### src/rtl/fetch_unit.sv
// Per-thread fetch: walks the PC, reads four bytes per word over a byte-wide memory port and buffers {word, pc}.
// First word is visible 5 cycles after enable with an always-ready memory; a full buffer holds off new words, and mem_ready low stalls the current byte.
module fetch_unit #(
  parameter int unsigned        ADDR_W   = 32,
  parameter logic [ADDR_W-1:0]  RESET_PC = '0,
  parameter int unsigned        DEPTH    = 2
) (
  input  logic              i_clk,
  input  logic              i_rst_n,
  input  logic              i_enable,
  input  logic              i_redirect_valid,
  input  logic [ADDR_W-1:0] i_redirect_pc,
  output logic              o_mem_req,
  output logic [ADDR_W-1:0] o_mem_addr,
  input  logic              i_mem_ready,
  input  logic [7:0]        i_mem_rdata,
  output logic              o_inst_valid,
  output logic [31:0]       o_inst_data,
  output logic [ADDR_W-1:0] o_inst_pc,
  input  logic              i_inst_ready,
  output logic              o_busy
);

  localparam int unsigned PW = $clog2(DEPTH);
  localparam int unsigned CW = PW + 1;
  localparam logic [CW-1:0] DEPTH_C = CW'(DEPTH);

  typedef enum logic {S_IDLE, S_FETCH} state_t;

  state_t            r_state;
  state_t            w_state_nxt;
  logic [ADDR_W-1:0] r_pc;
  logic [ADDR_W-1:0] r_fetch_addr;
  logic [1:0]        r_bcnt;
  logic [23:0]       r_asm;
  logic [31:0]       r_buf_dat [DEPTH];
  logic [ADDR_W-1:0] r_buf_pc  [DEPTH];
  logic [PW-1:0]     r_rd_ptr;
  logic [PW-1:0]     r_wr_ptr;
  logic [CW-1:0]     r_count;

  logic              w_hs;
  logic              w_push;
  logic              w_pop;
  logic              w_start;
  logic [CW-1:0]     w_count_upd;

  always_comb begin
    w_hs        = (r_state == S_FETCH) && i_mem_ready;
    w_push      = w_hs && (r_bcnt == 2'd3);
    w_pop       = (r_count != '0) && i_inst_ready;
    w_count_upd = r_count + CW'(w_push) - CW'(w_pop);
    w_state_nxt = r_state;
    case (r_state)
      S_IDLE:  if (i_enable && (r_count < DEPTH_C)) w_state_nxt = S_FETCH;
      S_FETCH: if (w_push && !(i_enable && (w_count_upd < DEPTH_C))) w_state_nxt = S_IDLE;
      default: w_state_nxt = S_IDLE;
    endcase
    if (i_redirect_valid) w_state_nxt = S_IDLE;
    w_start = (r_state == S_IDLE) && (w_state_nxt == S_FETCH);
  end

  always_ff @(posedge i_clk) begin
    if (!i_rst_n) begin
      r_state      <= S_IDLE;
      r_pc         <= RESET_PC;
      r_fetch_addr <= RESET_PC;
      r_bcnt       <= 2'd0;
      r_asm        <= '0;
      r_rd_ptr     <= '0;
      r_wr_ptr     <= '0;
      r_count      <= '0;
      for (int unsigned i = 0; i < DEPTH; i++) begin
        r_buf_dat[i] <= '0;
        r_buf_pc[i]  <= '0;
      end
    end else if (i_redirect_valid) begin
      // Flush wins over everything, including a byte or pop landing this cycle.
      r_state  <= S_IDLE;
      r_pc     <= {i_redirect_pc[ADDR_W-1:2], 2'b00};
      r_bcnt   <= 2'd0;
      r_rd_ptr <= '0;
      r_wr_ptr <= '0;
      r_count  <= '0;
    end else begin
      r_state <= w_state_nxt;
      r_count <= w_count_upd;
      if (w_start) begin
        r_fetch_addr <= r_pc;
        r_bcnt       <= 2'd0;
      end
      if (w_hs) begin
        // After the last byte fetch_addr lands on pc+4, ready for the back-to-back word.
        r_fetch_addr <= r_fetch_addr + 1'b1;
        r_bcnt       <= r_bcnt + 2'd1;
        case (r_bcnt)
          2'd0:    r_asm[7:0]   <= i_mem_rdata;
          2'd1:    r_asm[15:8]  <= i_mem_rdata;
          2'd2:    r_asm[23:16] <= i_mem_rdata;
          default: ;
        endcase
      end
      if (w_push) begin
        r_buf_dat[r_wr_ptr] <= {i_mem_rdata, r_asm};
        r_buf_pc[r_wr_ptr]  <= r_pc;
        r_wr_ptr            <= r_wr_ptr + 1'b1;
        r_pc                <= r_pc + ADDR_W'(4);
      end
      if (w_pop) r_rd_ptr <= r_rd_ptr + 1'b1;
    end
  end

  assign o_mem_req    = (r_state == S_FETCH);
  assign o_busy       = (r_state == S_FETCH);
  assign o_mem_addr   = r_fetch_addr;
  assign o_inst_valid = (r_count != '0);
  assign o_inst_data  = r_buf_dat[r_rd_ptr];
  assign o_inst_pc    = r_buf_pc[r_rd_ptr];

endmodule

### config.mk
export PLATFORM = ihp-sg13g2
export DESIGN_NAME = fetch_unit
export DESIGN_NICKNAME = d
export VERILOG_FILES = /design/src/rtl/fetch_unit.sv
export SDC_FILE = /design/constraint.sdc
export NUM_CORES = 1
export LEC_CHECK = 0
export CAP_MARGIN = 10
export CORE_UTILIZATION = 45
export CTS_CLUSTER_DIAMETER = 50
export CTS_CLUSTER_SIZE = 8
export DETAILED_ROUTE_END_ITERATION = 7
export DONT_BUFFER_PORTS = 1
export PLACE_DENSITY = 0.67
export SYNTH_ARGS = -nofsm -noshare
export SYNTH_HDL_FRONTEND = slang
export SYNTH_SLANG_ARGS = --single-unit
export TNS_END_PERCENT = 10
### constraint.sdc
create_clock -name i_clk -period 1.3 [get_ports i_clk]
set_input_delay 0.065 -clock i_clk [delete_from_list [all_inputs] [get_ports i_clk]]
set_output_delay 0.065 -clock i_clk [all_outputs]
set_load 0.005 [all_outputs]
### ihp-sg13g2_excerpts/config.mk
# Some lines of ihp-sg13g2/config.mk
# The design's config.mk overrides what is set with ?=.
export DONT_USE_CELLS += \
sg13g2_lgcp_1 \
sg13g2_sighold \
sg13g2_slgcp_1 \
sg13g2_dfrbp_2
export IO_PLACER_V ?= Metal2
export IO_PLACER_H ?= Metal3
export CORE_MARGIN ?= 17.5
export PLACE_DENSITY ?= 0.65
export MIN_ROUTING_LAYER    ?= Metal2
export MAX_ROUTING_LAYER    ?= Metal5
### ihp-sg13g2_excerpts/tech.lef
# Some lines of ihp-sg13g2/lef/sg13g2_tech.lef
LAYER Metal1
  TYPE ROUTING ;
  DIRECTION HORIZONTAL ;
  PITCH 0.42 ;
  WIDTH 0.16 ;
END Metal1
LAYER Metal2
  TYPE ROUTING ;
  DIRECTION VERTICAL ;
  PITCH 0.48 ;
  WIDTH 0.20 ;
END Metal2
LAYER Metal3
  TYPE ROUTING ;
  DIRECTION HORIZONTAL ;
  PITCH 0.42 ;
  WIDTH 0.20 ;
END Metal3
LAYER Metal4
  TYPE ROUTING ;
  DIRECTION VERTICAL ;
  PITCH 0.48 ;
  WIDTH 0.20 ;
END Metal4
LAYER Metal5
  TYPE ROUTING ;
  DIRECTION HORIZONTAL ;
  PITCH 0.42 ;
  WIDTH 0.20 ;
END Metal5
# Some lines of ihp-sg13g2/lef/sg13g2_stdcell.lef
SITE CoreSite
  CLASS CORE ;
  SIZE 0.48 BY 3.78 ;
END CoreSite
### ihp-sg13g2_excerpts/setRC.tcl
# Some lines of ihp-sg13g2/setRC.tcl
# Resistance in kohm and capacitance in pF, per um of wire. Final timing uses extracted values instead.
set_layer_rc -layer Metal2 -resistance 2.53519E-03 -capacitance 1.69121E-04
set_layer_rc -layer Metal3 -resistance 1.54329E-03 -capacitance 1.82832E-04
set_layer_rc -layer Metal4 -resistance 6.31424E-04 -capacitance 1.66454E-04
set_layer_rc -layer Metal5 -resistance 6.84051E-04 -capacitance 8.57431E-05
set_wire_rc -signal -resistance 2.07259E-03 -capacitance 1.73072E-04
set_wire_rc -clock -resistance 2.48603E-03 -capacitance 1.44812E-04
### ihp-sg13g2_excerpts/cells.lib
/* Excerpt of the cell library that the flow read, with its values unchanged. It holds, for a
   selection of cell families, the type with the most instances after synthesis of run 1. Some cells
   of the worst setup path after layout of run 1 are included. Delay tables are given for some arcs
   of that path, cut to the rows and columns near its slews and loads. Where several tables fit an
   arc's edges, the slowest sets its delay; tables that set no delay on this path are left out. The
   other tables are samples, cut to their first index points. Everything else is left out. */
/* ihp-sg13g2/lib/sg13g2_stdcell_typ_1p20V_25C.lib */
library (sg13g2_stdcell_typ_1p20V_25C) {
  delay_model : table_lookup;
  capacitive_load_unit (1,pf);
  leakage_power_unit : "1pW";
  time_unit : "1ns";
  voltage_unit : "1V";
  nom_temperature : 25;
  nom_voltage : 1.2;
  operating_conditions (sg13g2_stdcell_typ_1p20V_25C) {
    process : 1;
    temperature : 25;
    voltage : 1.2;
  }
  power_lut_template (POWER_7x7ds1) {
    variable_1 : input_transition_time;
    variable_2 : total_output_net_capacitance;
  }
  lu_table_template (TIMING_DELAY_7x7ds1) {
    variable_1 : input_net_transition;
    variable_2 : total_output_net_capacitance;
  }
  power_lut_template (passive_POWER_7x1ds1) {
    variable_1 : input_transition_time;
  }
  cell (sg13g2_a21oi_1) {
    area : 9.072;
    cell_leakage_power : 114.477;
    pin (Y) {
      direction : "output";
      function : "!((A1*A2)+B1)";
      max_capacitance : 0.3;
    }
    pin (A1) {
      direction : "input";
      capacitance : 0.00301392;
      rise_capacitance : 0.00298592;
      fall_capacitance : 0.00304192;
    }
    pin (A2) {
      direction : "input";
      capacitance : 0.00304949;
      rise_capacitance : 0.00309582;
      fall_capacitance : 0.00300316;
    }
    pin (B1) {
      direction : "input";
      capacitance : 0.00287829;
      rise_capacitance : 0.0029488;
      fall_capacitance : 0.00280779;
    }
  }
  cell (sg13g2_and4_1) {
    area : 14.5152;
    pin (X) {
      direction : "output";
      function : "(A*B*C*D)";
      max_capacitance : 0.3;
      timing () {
        related_pin : "C";
        timing_sense : positive_unate;
        timing_type : combinational;
        cell_rise (TIMING_DELAY_7x7ds1) {
          index_1 ("0.0186, 0.0966");
          index_2 ("0.0234, 0.039");
          values ( \
            "0.218892, 0.264012", \
            "0.247489, 0.292928" \
          );
        }
      }
    }
    pin (A) {
      direction : "input";
      capacitance : 0.00236977;
      rise_capacitance : 0.0023564;
      fall_capacitance : 0.00238314;
    }
    pin (B) {
      direction : "input";
      capacitance : 0.00249579;
      rise_capacitance : 0.00253026;
      fall_capacitance : 0.00246131;
    }
    pin (C) {
      direction : "input";
      capacitance : 0.00249119;
      rise_capacitance : 0.00253497;
      fall_capacitance : 0.00244741;
    }
    pin (D) {
      direction : "input";
      capacitance : 0.00249915;
      rise_capacitance : 0.00255237;
      fall_capacitance : 0.00244592;
    }
  }
  cell (sg13g2_buf_1) {
    area : 7.2576;
    cell_leakage_power : 110.317;
    pin (X) {
      direction : "output";
      function : "A";
      max_capacitance : 0.3;
    }
    pin (A) {
      direction : "input";
      capacitance : 0.00226339;
      rise_capacitance : 0.00229273;
      fall_capacitance : 0.00223405;
    }
  }
  cell (sg13g2_buf_4) {
    area : 14.5152;
    pin (X) {
      direction : "output";
      function : "A";
      max_capacitance : 1.2;
      timing () {
        related_pin : "A";
        timing_sense : positive_unate;
        timing_type : combinational;
        cell_rise (TIMING_DELAY_7x7ds1) {
          index_1 ("0.0966, 0.174");
          index_2 ("0.001, 0.0936");
          values ( \
            "0.112562, 0.189354", \
            "0.142069, 0.221334" \
          );
        }
      }
    }
    pin (A) {
      direction : "input";
      capacitance : 0.00370215;
      rise_capacitance : 0.0038592;
      fall_capacitance : 0.00354511;
    }
  }
  cell (sg13g2_dfrbpq_1) {
    area : 48.9888;
    cell_leakage_power : 510.516;
    pin (Q) {
      direction : "output";
      function : "IQ";
      max_capacitance : 0.3;
    }
    pin (CLK) {
      direction : "input";
      capacitance : 0.00276968;
      rise_capacitance : 0.00296935;
      fall_capacitance : 0.00253673;
      internal_power () {
        rise_power (passive_POWER_7x1ds1) {
          index_1 ("0.0186, 0.0966");
          values ( \
            "0.0110468, 0.0106605" \
          );
        }
      }
    }
    pin (D) {
      direction : "input";
      capacitance : 0.00141962;
      rise_capacitance : 0.00140953;
      fall_capacitance : 0.00142972;
    }
    pin (RESET_B) {
      direction : "input";
      capacitance : 0.00508666;
      rise_capacitance : 0.00509659;
      fall_capacitance : 0.00507838;
    }
    ff (IQ,IQN) {
      clear : "RESET_B'";
      clocked_on : "CLK";
      next_state : "D";
    }
  }
  cell (sg13g2_dfrbpq_2) {
    area : 50.8032;
    pin (Q) {
      direction : "output";
      function : "IQ";
      max_capacitance : 0.6;
      timing () {
        related_pin : "CLK";
        timing_sense : non_unate;
        timing_type : rising_edge;
        cell_rise (TIMING_DELAY_7x7ds1) {
          index_1 ("0.0186, 0.0966");
          index_2 ("0.001, 0.0468");
          values ( \
            "0.167479, 0.239245", \
            "0.205028, 0.276785" \
          );
        }
      }
    }
    pin (CLK) {
      direction : "input";
      capacitance : 0.00277906;
      rise_capacitance : 0.00297907;
      fall_capacitance : 0.00254571;
    }
    pin (D) {
      direction : "input";
      capacitance : 0.00142328;
      rise_capacitance : 0.00141333;
      fall_capacitance : 0.00143324;
    }
    pin (RESET_B) {
      direction : "input";
      capacitance : 0.00513072;
      rise_capacitance : 0.00514108;
      fall_capacitance : 0.00512209;
    }
    ff (IQ,IQN) {
      clear : "RESET_B'";
      clocked_on : "CLK";
      next_state : "D";
    }
  }
  cell (sg13g2_nand2_1) {
    area : 7.2576;
    cell_leakage_power : 81.2456;
    pin (Y) {
      direction : "output";
      function : "!(A*B)";
      max_capacitance : 0.3;
      internal_power () {
        related_pin : "B";
        rise_power (POWER_7x7ds1) {
          index_1 ("0.0186, 0.0966");
          index_2 ("0.001, 0.0234");
          values ( \
            "0.00191815, 0.00206323", \
            "0.00176814, 0.00192937" \
          );
        }
      }
    }
    pin (A) {
      direction : "input";
      capacitance : 0.00288593;
      rise_capacitance : 0.00292764;
      fall_capacitance : 0.00284422;
    }
    pin (B) {
      direction : "input";
      capacitance : 0.00297812;
      rise_capacitance : 0.00309603;
      fall_capacitance : 0.0028602;
    }
  }
  cell (sg13g2_o21ai_1) {
    area : 9.072;
    cell_leakage_power : 126.64;
    pin (Y) {
      direction : "output";
      function : "!((A1+A2)*B1)";
      max_capacitance : 0.3;
    }
    pin (A1) {
      direction : "input";
      capacitance : 0.00337155;
      rise_capacitance : 0.00346418;
      fall_capacitance : 0.00327892;
    }
    pin (A2) {
      direction : "input";
      capacitance : 0.0033406;
      rise_capacitance : 0.00352754;
      fall_capacitance : 0.00315366;
    }
    pin (B1) {
      direction : "input";
      capacitance : 0.00320963;
      rise_capacitance : 0.00329962;
      fall_capacitance : 0.00311964;
    }
  }
  cell (sg13g2_xnor2_1) {
    area : 14.5152;
    pin (Y) {
      direction : "output";
      function : "!(A^B)";
      max_capacitance : 0.3;
      timing () {
        related_pin : "B";
        timing_sense : positive_unate;
        timing_type : combinational;
        when : "A";
        cell_fall (TIMING_DELAY_7x7ds1) {
          index_1 ("0.0186, 0.0966, 0.174");
          index_2 ("0.001, 0.0234");
          values ( \
            "0.0719399, 0.16319", \
            "0.103958, 0.197621", \
            "0.124748, 0.219568" \
          );
        }
      }
    }
    pin (A) {
      direction : "input";
      capacitance : 0.00562179;
      rise_capacitance : 0.00565498;
      fall_capacitance : 0.0055886;
    }
    pin (B) {
      direction : "input";
      capacitance : 0.00508831;
      rise_capacitance : 0.00510961;
      fall_capacitance : 0.00506701;
    }
  }
}
======== Word level (Yosys, flattened, before mapping) ========
Memories as Yosys holds them, arrays and structs flattened. A register that Yosys moved wholly into a read port is not among the register bits.
Cells that the tools add are included.
storage, ports and cells
  bits in registers ....................... 95
  memory bits (writable) .................. 128
  input port bits ......................... 46
  output and inout port bits .............. 99
  logic and storage cells ................. 72
  memories ................................ 2
memory list
  name       words  width  rd ports  clocked after Yosys merged registers in  wr ports  line  source
  r_buf_dat  2      32     1         1                                        2         36    logic [31:0] r_buf_dat [DEPTH];
  r_buf_pc   2      32     1         1                                        2         37    logic [ADDR_W-1:0] r_buf_pc [DEPTH];
operators by class
  $add $sub $neg .......................... 7
  $lt $le $gt $ge ......................... 2
  equality and inequality tests ........... 3
  muxes and demuxes ....................... 25
  bitwise logic cells ..................... 3
  reduce and logical (&&, ||, !) cells .... 19
operators by type and width
  cell                   count
  $mux 32                6
  $reduce_or 32->1       2
  $add 32x1->32 const B  1
  $add 32x3->32 const B  1
  $mux 1                 16
  $reduce_and 3->1       3
  $logic_and 1x1->1      7
  $reduce_bool 2->1      3
  $eq 2x2->1 const B     2
  $lt 2x2->1 const B     2
  $mux 2                 2
  $not 1->1              3
  $add 1x1->1 const B    2
  $add 2x1->2            1
  $add 2x1->2 const B    1
  $eq 2x1->1 const B     1
  $logic_not 2->1        1
  $pmux 1 s2             1
  $reduce_and 2->1       1
  $reduce_or 2->1        1
  $sub 2x1->2            1
  $logic_not 1->1        1

======== Depth between registers and ports, before layout ========
Gate-level depths: netlist of run 1.
  depth in word-level cells ............... 14
  gate-level depth with buffers ........... 10
  depth with buffers taken out ............ 5

======== Worst setup path before layout of run 1 ========
No wires, ideal clock.
  path type ............................... flip-flop to flip-flop
  start point ............................. register r_fetch_addr[3] (netlist: o_mem_addr[3])
  end point ............................... register r_fetch_addr[20] (netlist: o_mem_addr[20])
  setup time .............................. 119 ps
  arrival ................................. 1168 ps
  data required time ...................... 1181 ps
  setup slack ............................. 13 ps
  cell stages (with the launch flop) ...... 7
  buffers on the path ..................... 1
  clock period less this slack ............ 1287 ps
  cells stage by stage .................... dfrbpq_1 buf_16 nand3_1 nor4_2 nand4_1 mux2_1 a21o_1
on the way
  cells in the longest elaborated chain, start to end .. 2
RTL lines
  element                 line  source
  start, declared         33    logic [ADDR_W-1:0] r_fetch_addr;
  start signal, assigned  89    r_fetch_addr <= r_pc;
  start signal, assigned  94    r_fetch_addr <= r_fetch_addr + 1'b1;
  $add 32x1->32           94
  $mux 32                 92    if (w_hs) begin
Every way passes these cells.
A chain may end at the register's enable or synchronous reset.

======== Worst setup path in the final report of run 1 ========
  start point ............................. register r_state (netlist: o_busy)
  end point ............................... register r_pc[6]
on the way
  cells in the longest elaborated chain, start to end .. 3
RTL lines
  element                             line  source
  start, declared                     30    state_t r_state;
  start signal, assigned              86    r_state <= w_state_nxt;
  $logic_and 1x1->1                   49    w_hs = (r_state == S_FETCH) && i_mem_ready;
  $logic_and 1x1->1                   50    w_push = w_hs && (r_bcnt == 2'd3);
  $reduce_bool 2->1 (no source line)  n/a
  end signal, assigned                80    r_pc <= {i_redirect_pc[ADDR_W-1:2], 2'b00};
  end signal, assigned                107   r_pc <= r_pc + ADDR_W'(4);
  end, declared                       32    logic [ADDR_W-1:0] r_pc;
Every way passes these cells.

======== Cells and area after synthesis of run 1, for the excerpt's cell types ========
instances and area
  cell type         count  total area (µm²)
  nand2_1           315    2286.1
  dfrbpq_1          218    10679.6
  o21ai_1           180    1633.0
  buf_1             82     595.1
  a21oi_1           74     671.3
  buf_4             15     217.7
  xnor2_1           14     203.2
  and4_1            8      116.1
  other types (30)  465    5246.2
  total             1371   21648.4

======== Cell delays on the worst setup path of the routed design of run 1 ========
Loads are pin plus wire capacitance. Wire resistance can move a delay away from a plain table lookup.
start of the path
  path type ............................... flip-flop to flip-flop
  launch clock arrival .................... 0.3104 ns
arc by arc
  cell type  arc       edge in and out  input wire delay (ns)  slew at the input (ns)  output load (pF)  arc delay (ns)  output arrival (ns)
  dfrbpq_2   CLK -> Q  rise -> rise     0.0000                 0.0245                  0.0262            0.2095          0.5199
  buf_2      A -> X    rise -> rise     0.0005                 0.0645                  0.0250            0.1151          0.6354
  and4_1     C -> X    rise -> rise     0.0002                 0.0613                  0.0300            0.2533          0.8889
  buf_4      A -> X    rise -> rise     0.0004                 0.1384                  0.0538            0.1724          1.0618
  nand3_1    B -> Y    rise -> fall     0.0009                 0.0713                  0.0106            0.1312          1.1938
  xnor2_1    B -> Y    fall -> fall     0.0001                 0.1258                  0.0049            0.1280          1.3220
  a21oi_1    A2 -> Y   fall -> rise     0.0000                 0.0577                  0.0050            0.0929          1.4149
  nor2_1     B -> Y    rise -> fall     0.0000                 0.0695                  0.0024            0.0399          1.4549
at the end point
  arrival ................................. 1.4549 ns
  data required time ...................... 1.4854 ns
  setup slack ............................. 0.0305 ns

==> results of run 1 <==
[worst reg2reg max path, delay by kind of cell (launching register included)]
family / cells / stage delay [ps]
flops: 1 / 210
simple gates: 3 / 420
xor+xnor: 1 / 130
compound gates: 1 / 90
buf+inv: 2 / 290
[final timing paths]
path / from / to / slack [ps] / cells after the start
max: o_busy / r_pc[6] / 30 / 7
min: i_rst_n / o_mem_addr[23] / -30 / 2
max reg2reg: o_busy / r_pc[6] / 30 / 7
min reg2reg: r_buf_dat[1][20] / r_buf_dat[1][20] / 290 / 2
[repair_timing]
item | 4_1_cts | 5_1_grt
pin swaps | 1 | 21
setup buffers | 0 | 5
resized for setup | 4 | 56
setup endpoints to repair | 12 | 148
hold buffers | 147 | 0
hold endpoints to repair | 180 | 0
[power by group]
group	internal (mW)	switching (mW)
Clock	5.51	2.44
Combinational	0.273	0.435
Sequential	9.23	0.0698
[cell families after synthesis]
| group | after synthesis |
|---|---|
| buf+inv | 165 |
| mux | 66 |
| simple gates | 594 |
| other cells | 2 |
| xor+xnor | 27 |
| compound gates | 299 |
| flops | 218 |
[flip-flops by register name (all words and copies together), names as in the netlist, named ones only]
register	cells
r_buf_dat	64
r_buf_pc	60
o_mem_addr	32
r_pc	30
r_asm	24
r_bcnt	2
r_count	2
o_busy	1
r_rd_ptr	1
r_wr_ptr	1
[final cells by class]
type,count,area [um^2],share of cell area (%)
multi-input cells,986,9530,33.0
inverters,17,94.3,0.327
tie cells,220,1600,5.53
clock buffers,56,2240,7.74
flip-flops and latches,218,10700,37.0
clock inverters,16,109,0.377
repair buffers,378,4640,16.1
[routing by layer]
layer   share of wire (%)  track usage, %  routed length (um)  vias up
Metal3                 40            14.7               20800      392
Metal2                 54            26.9               27900     5208
Metal1                  -               -                   -     5621
Metal5             0.0039               0                   2        -
Metal4                5.3           0.428                2730        4
[placed cells by master, fill, tap and decap left out, types with 11 or more instances in the layout]
master and count:
a21oi_1 74, inv_1 24, mux2_1 65, and3_1 18
buf_16 42, dfrbpq_1 211, o21ai_1 180, buf_1 153
dlygate4sd3_1 146, and2_1 21, nor3_1 20, a21o_1 11
nand2b_1 42, nand3_1 35, nor2b_1 15, buf_4 17
nand4_1 23, buf_2 38, buf_8 37, tiehi 218
nand2_1 309, xnor2_1 14, nor4_1 19, a22oi_1 27
xor2_1 13, nor2_1 47
==> run metrics, run 1 <==
run status finished with violations; failing checks hold timing; VDD IR max 16200 uV; simple logic cell fraction of the synthesized area 23.2%; H-tree depth 3; fmax 788 MHz; die area 64700 um^2; Non-Filler Instances 1891; final hold slack -26.0 ps; Die Y-Extent 254 um; Top FF cell, synth dfrbpq_1; main combinational cell family by area after synthesis simple AND/OR/NAND/NOR gates; IO buf count 0; WP data arrival 1450 ps; share of layout cells above drive strength 1 9.25%; gpl congestion 0.488; Slew Viols, Final 0; Core Util, Final 61.3%; critical path's top delay family simple AND/OR/NAND/NOR gates; PD cells 622 nW/um^2; cell accounting for the most synthesized area dfrbpq_1; mux cell area share after synthesis 5.54%; slowest stage cell, crit path and4_1; DP Cell Count 1653; Place WS -36.5 ps; clk_skew 8.88 ps; Critical Path RT 1490 ps; Die X 254 um; antenna fix cells 0; XOR/XNOR Fraction of Synth Area 1.81%; Post-Route WL 51500 um; Max Fanout on Critical Path 7; TAP cells 0; CP Capture Type register; final std cell area, no fill 28900 um^2; RSZ-0062 raised after global routing true; placed cell areas 23800 um^2; max_cap viols 0; compound-gate portion of the synthesized area 13.1%; synthesized cell area 21600 um^2; layout filler cell count 2384; worst setup path class reg -> reg; Clock Sinks 218; Routed WL per cell 27.2 um; Worst-path clk slew 20 ps; Overflow after GRT 0; critical path launch point type register; CTS tree done; final worst path period need 1270 ps; initial antenna violation count 0; power consumption 18.0 mW; Post-Syn Area per Cell 15.8 um^2; vias post-DR 11200; Worst Max-Slew Pin Slew 340 ps; post-route worst setup slack 30.5 ps; total global-route track usage 10.2%; Commonest cells post-synth nand2_1 (315), dfrbpq_1 (218), o21ai_1 (180); sequential share of the synthesized area 49.3%; root buf cell buf_8; Max stage delay on crit path 250 ps; max-fanout violation count 0; drt first pass iters 5; FF+latch count, synth 218; Rows 57; count of cell types in the netlist 38; YS warnings 1; drt drc 0; Core Region 47200 um^2; cell leakage power 1350 nW; DP HPWL 35300 um; first-pass GRT wire length 77200 um; clock buffer count from CTS 44; Initial Util 45.9%; starting DRC count in detailed routing 758; vias per cell 5.94; CTS Buffer Depth 3; Rel. slew slack 86.4%; nets@finish 1911; Setup TNS 0 ps; cells after synthesis 1371; endpoints failing hold 2; Area Overhead vs Synth 33.5%; crit share post-route 97.7%; Hold WC Path Type in -> reg; vias in the first global route 10900; crit-path cells buf_2 -> and4_1 -> buf_4 -> nand3_1 -> xnor2_1 -> a21oi_1 -> nor2_1; top cells by area, synth dfrbpq_1 (49%), nand2_1 (11%), o21ai_1 (7.5%); CP Buf/Inv Count 2; Yosys top cell area share 49.3%; largest net degree at the start of global routing 108; IO Pins 145; Final ANT Viol Nets 0; latest clock arrival within the worst-skew pair 310 ps; top-count cell post-synth nand2_1; Setup Viol. Count Final 0
Note: power is estimated with default switching activity, not from simulation.
==> run 2: changes to the inputs <==
- CTS_BUF_LIST: unset -> sg13g2_buf_4 sg13g2_buf_8
- GPL_ROUTABILITY_DRIVEN: unset -> 1
==> run 2 against run 1 <==
- the flow still finishes with violations (hold timing)
- sequential cell count unchanged
- global-route usage decreased by 0.36 points
- hold slack improved by 12 ps
- cell area decreased by 6.0%
- routed wire length decreased by 3.1%
- clock skew increased by 1.1 ps
- fmax decreased by 0.74%
- clock power decreased by 35%
- critical path type unchanged
==> run metrics, run 2 (synthesis results as in run 1) <==
worst r2r src o_mem_addr[1]; share of layout cells above drive strength 1 9.08% (-0.18 points); clock buffer count from CTS 44 (unchanged); final worst path period need 1280 ps (+9.49 ps); RSZ-0062 raised after global routing true; fmax 782 MHz (-0.74%); Die Y-Extent 254 um (unchanged); CTS tree done; endpoints failing hold 4 (+2); power consumption 15.2 mW (-16%); Clock Sinks 218 (unchanged); H-tree depth 3 (unchanged); root buf cell buf_8; Area Overhead vs Synth 25.5%; Rel. slew slack 86.4% (about the same); nets@finish 1871 (-2.1%); max_cap viols 0 (unchanged); worst reg2reg path depth 5 (-2); Routed WL per cell 27.0 um (-0.96%); CTS Buffer Depth 3 (unchanged); CP Capture Type register; Setup TNS 0 ps (unchanged); VDD IR max 8480 uV (-48%); starting DRC count in detailed routing 629 (-17%); max-fanout violation count 0 (unchanged); latest clock arrival within the worst-skew pair 290 ps (-20 ps); crit share post-route 98.4% (+0.73 points); R2R Path End o_mem_addr[19]; Critical Path RT 1450 ps (-40 ps); Critical Path Source o_mem_addr[1]; commonest non-fill, non-tap cell in the layout nand2_1; cell leakage power 1410 nW (+4.3%); Core Region 47200 um^2 (unchanged); Setup Viol. Count Final 0 (unchanged); gpl congestion 0.488 (unchanged); DP HPWL 35300 um (unchanged); failing checks hold timing; worst setup path class reg -> reg; Slew Viols, Final 0 (unchanged); vias post-DR 10900 (-2.8%); hold path cells 3 (+1); Post-Route WL 49900 um (-3.1%); drt first pass iters 5 (unchanged); final hold slack -13.5 ps (+12.4 ps); largest net degree at the start of global routing 63 (-42%); Top reg by flops r_buf_dat; total global-route track usage 9.83% (-0.36 points); Worst-path clk slew 30 ps (about the same); IO buf count 0 (unchanged); drt drc 0 (unchanged); Non-Filler Instances 1851 (-2.1%); Initial Util 45.9% (unchanged); first-pass GRT wire length 74700 um (-3.3%); Die X 254 um (unchanged); clk_skew 9.99 ps (+1.11 ps); crit path to o_mem_addr[19]; Overflow after GRT 0 (unchanged); TAP cells 0 (unchanged); run status finished with violations; vias in the first global route 10700 (-1.8%); Hold WC Path Type in -> reg; initial antenna violation count 0 (unchanged); vias per cell 5.90 (-0.65%); Worst Max-Slew Pin Slew 341 ps (+0.640 ps); critical path launch point type register; worst reg-to-reg setup slack 20 ps (about the same); die area 64700 um^2 (unchanged); Final ANT Viol Nets 0 (unchanged); Max Fanout on Critical Path 4 (-3); Rows 57 (unchanged); IO Pins 145 (unchanged); most frequent cells in the layout nand2_1 (314), tiehi (218), dfrbpq_1 (214); antenna fix cells 0 (unchanged); max reg flops 64 (unchanged); DP Cell Count 1653 (unchanged); PD cells 558 nW/um^2 (-10%); WP data arrival 1430 ps (-20 ps)
-- run 2: cell count changes in the layout (fill, tap and decap cells not counted), sizes merged --
cell,delta
dlygate4sd3,-46
inv,+2
dlygate4sd2,-1
buf,+5
-- run 2: worst min-delay path by stage --
stage | start | to
after global routing | i_redirect_valid | r_pc[29]
final | i_redirect_valid | o_mem_addr[30]
after floorplan | i_mem_rdata[0] | r_buf_dat[0][24]
after global placement | i_mem_rdata[4] | r_buf_dat[0][28]
after detailed placement | i_mem_rdata[4] | r_buf_dat[1][28]
after CTS | i_redirect_valid | r_pc[16]
-- run 2: critical path, cell delays in order (launching register included) --
cell and delay [ps]:
dfrbpq_1 200, nand3_1 150, nor4_2 220, nand4_1 280, mux2_2 210, a21oi_1 70
-- run 2: layout make-up --
type                    count  area, um^2
multi-input cells         986        9510
repair buffers            338        3880
inverters                  17        94.3
clock buffers              54        1270
tie cells                 220        1600
flip-flops and latches    218       10700
clock inverters            18         131
fillers                  2514       20000
-- run 2: layer usage --
| layer | global-route usage, % | up-vias | wire (um) |
|---|---|---|---|
| Metal3 | 14.5 | 334 | 20600 |
| Metal4 | 0.535 | 7 | 2190 |
| Metal5 | 0 | - | 11 |
| Metal1 | - | 5549 | - |
| Metal2 | 25.5 | 5026 | 27100 |
-- run 2: per-stage QoR --
step	utilization (%)	worst slack [ps]	area (um^2)
5_1_grt	57.6	-26.4	27200
2_1_floorplan	-	13.1	23200
4_1_cts	56.9	-9.31	26800
6_report	57.6	21.0	27200
3_3_place_gp	50.4	-2.72	23800
3_5_place_dp	50.4	-36.5	23800
-- run 2: timing repair --
item / CTS / global route
resized for setup: 5 / 38
hold endpoints to repair: 140 / 0
setup buffers: 0 / 10
pin swaps: 1 / 21
hold buffers: 100 / 0
setup endpoints to repair: 8 / 140
-- run 2: report_power, final --
group	internal [mW]	switching, mW
Combinational	0.278	0.440
Sequential	9.22	0.0715
Clock	3.12	2.03
Total	12.6	2.54
==> run 3: changes to the inputs <==
- PLACE_DENSITY: 0.67 -> 0.65
- clock period: 1.3 -> 1.6 ns (I/O delays scaled with it)
==> run 3 against run 2 <==
- the run still ends with hold timing unresolved
- clock power shrank 14%
- global-route usage fell by 0.43 points
- cell area down 6.0%
- combinational power decreased by 28%
- highest routed layer unchanged
- cell count down 5.9%
- utilization decreased by 3.5 points
- worst setup slack better by 16 ps
- power shrank 18%
- routed wire length fell by 5.2%
- sequential power shrank 19%
- sequential cell count is the same
==> run metrics, run 3 (synthesis results as in run 1) <==
max-fanout violation count 0 (unchanged); total global-route track usage 9.40% (-0.43 points); Rows 57 (unchanged); IO buf count 0 (unchanged); clk_skew 12.4 ps (+2.44 ps); H-tree depth 3 (unchanged); Routed WL per cell 27.2 um (+0.77%); Core Region 47200 um^2 (unchanged); cell leakage power 1470 nW (+4.2%); post-route worst setup slack 37.2 ps (+16.3 ps); IO Pins 145 (unchanged); endpoints failing hold 72 (+68); RSZ-0062 raised after global routing true; Max Fanout on Critical Path 8 (+4); die area 64700 um^2 (unchanged); WP data arrival 1730 ps (+300 ps); Critical Path Source r_bcnt[1]; root buf cell buf_8; DP Cell Count 1604 (-3.0%); Post-Route WL 47300 um (-5.2%); worst r2r src r_bcnt[1]; PD cells 489 nW/um^2 (-12%); Hold WC Path Type in -> reg; Setup TNS 0 ps (unchanged); Overflow after GRT 0 (unchanged); largest net degree at the start of global routing 93 (+48%); vias in the first global route 10000 (-6.5%); Slew Viols, Final 0 (unchanged); antenna fix cells 0 (unchanged); Worst Max-Slew Pin Slew 354 ps (+13.5 ps); clock buffer count from CTS 46 (+4.5%); fmax 640 MHz (-18%); final std cell area, no fill 25500 um^2 (-6.0%); gpl congestion 0.505 (+3.4%); CP Capture Type register; Critical Path RT 1770 ps (+320 ps); Core Util, Final 54.2% (-3.5 points); hold_sp i_rst_n; CTS Buffer Depth 3 (unchanged); final hold slack -42.7 ps (-29.1 ps); max_cap viols 0 (unchanged); Final ANT Viol Nets 0 (unchanged); placed cell areas 23100 um^2 (-2.8%); power consumption 12.5 mW (-18%); failing checks hold timing; Non-Filler Instances 1741 (-5.9%); VDD IR max 9300 uV (+9.8%); crit share post-route 97.7% (-0.71 points); Top reg by flops r_buf_dat; critical path launch point type register; DP HPWL 34900 um (-1.2%); Die X 254 um (unchanged); final worst path period need 1560 ps (+284 ps); commonest non-fill, non-tap cell in the layout nand2_1; latest clock arrival within the worst-skew pair 290 ps (about the same); Die Y-Extent 254 um (unchanged); initial antenna violation count 0 (unchanged); Rel. slew slack 85.9% (-0.54 points); nets@finish 1762 (-5.8%); CTS tree done; starting DRC count in detailed routing 532 (-15%); TAP cells 0 (unchanged); run status finished with violations; vias per cell 5.87 (-0.42%); Initial Util 45.9% (unchanged); most frequent cells in the layout nand2_1 (315), dfrbpq_1 (218), tiehi (218); Worst-path clk slew 30 ps (about the same); drt first pass iters 5 (unchanged); Clock Sinks 218 (unchanged); worst setup path class reg -> reg; max reg flops 64 (unchanged); Area Overhead vs Synth 18.0%; drt drc 0 (unchanged); vias post-DR 10200 (-6.3%); Place WS 147 ps (+184 ps); first-pass GRT wire length 71100 um (-4.8%); share of layout cells above drive strength 1 6.03% (-3.0 points); Setup Viol. Count Final 0 (unchanged)
==> run 3: cell types whose count changed in the layout (fill, tap and decap cells not counted), moves of 4 or more <==
cell	delta
dlygate4sd3_1	-48
buf_4	-12
dfrbpq_1	+4
dfrbpq_2	-4
buf_8	-13
nor4_2	-4
buf_2	-25
buf_1	-9
nor4_1	+4
==> run 3: layer usage <==
layer / routed length [um] / vias to the layer above / track usage [%]
Metal1: - / 5332 / -
Metal2: 25900 / 4665 / 24.3
Metal3: 20000 / 225 / 14.3
Metal4: 1350 / 2 / 0.107
Metal5: 6 / - / 0
==> run 3: worst paths after layout <==
kind,end,slack [ps],depth (start not counted)
worst max-delay path,r_pc[18],40,6
worst min-delay path,r_buf_pc[0][31],-40,2
worst max register to register,r_pc[18],40,6
worst min register to register,r_buf_pc[0][30],290,2
==> run 3: area by class of cell <==
type	instances	area, um^2
fillers	2654	21600
multi-input cells	986	9450
inverters	17	94.3
clock buffers	58	1370
tie cells	220	1600
clock inverters	15	122
repair buffers	227	2230
flip-flops and latches	218	10700
==> run 3: critical path: stages (launching register included) <==
cell	delay (ps)
dfrbpq_1	280
nand4_1	270
nor3_1	240
a21oi_1	110
nor3_1	110
nor3_1	60
dlygate4sd3_1	380
==> run 3: report_power, final <==
group / total, mW / switching (mW) / internal, mW
registers: 7.55 / 0.0659 / 7.49
clock network: 4.42 / 1.70 / 2.72
logic: 0.517 / 0.325 / 0.192
total: 12.5 / 2.09 / 10.4
==> run 3: repair_timing <==
item	in CTS	in global routing
setup buffers	0	0
setup endpoints to repair	0	7
gates resized for setup	0	6
endpoints found under the hold margin	124	0
hold buffers	52	0
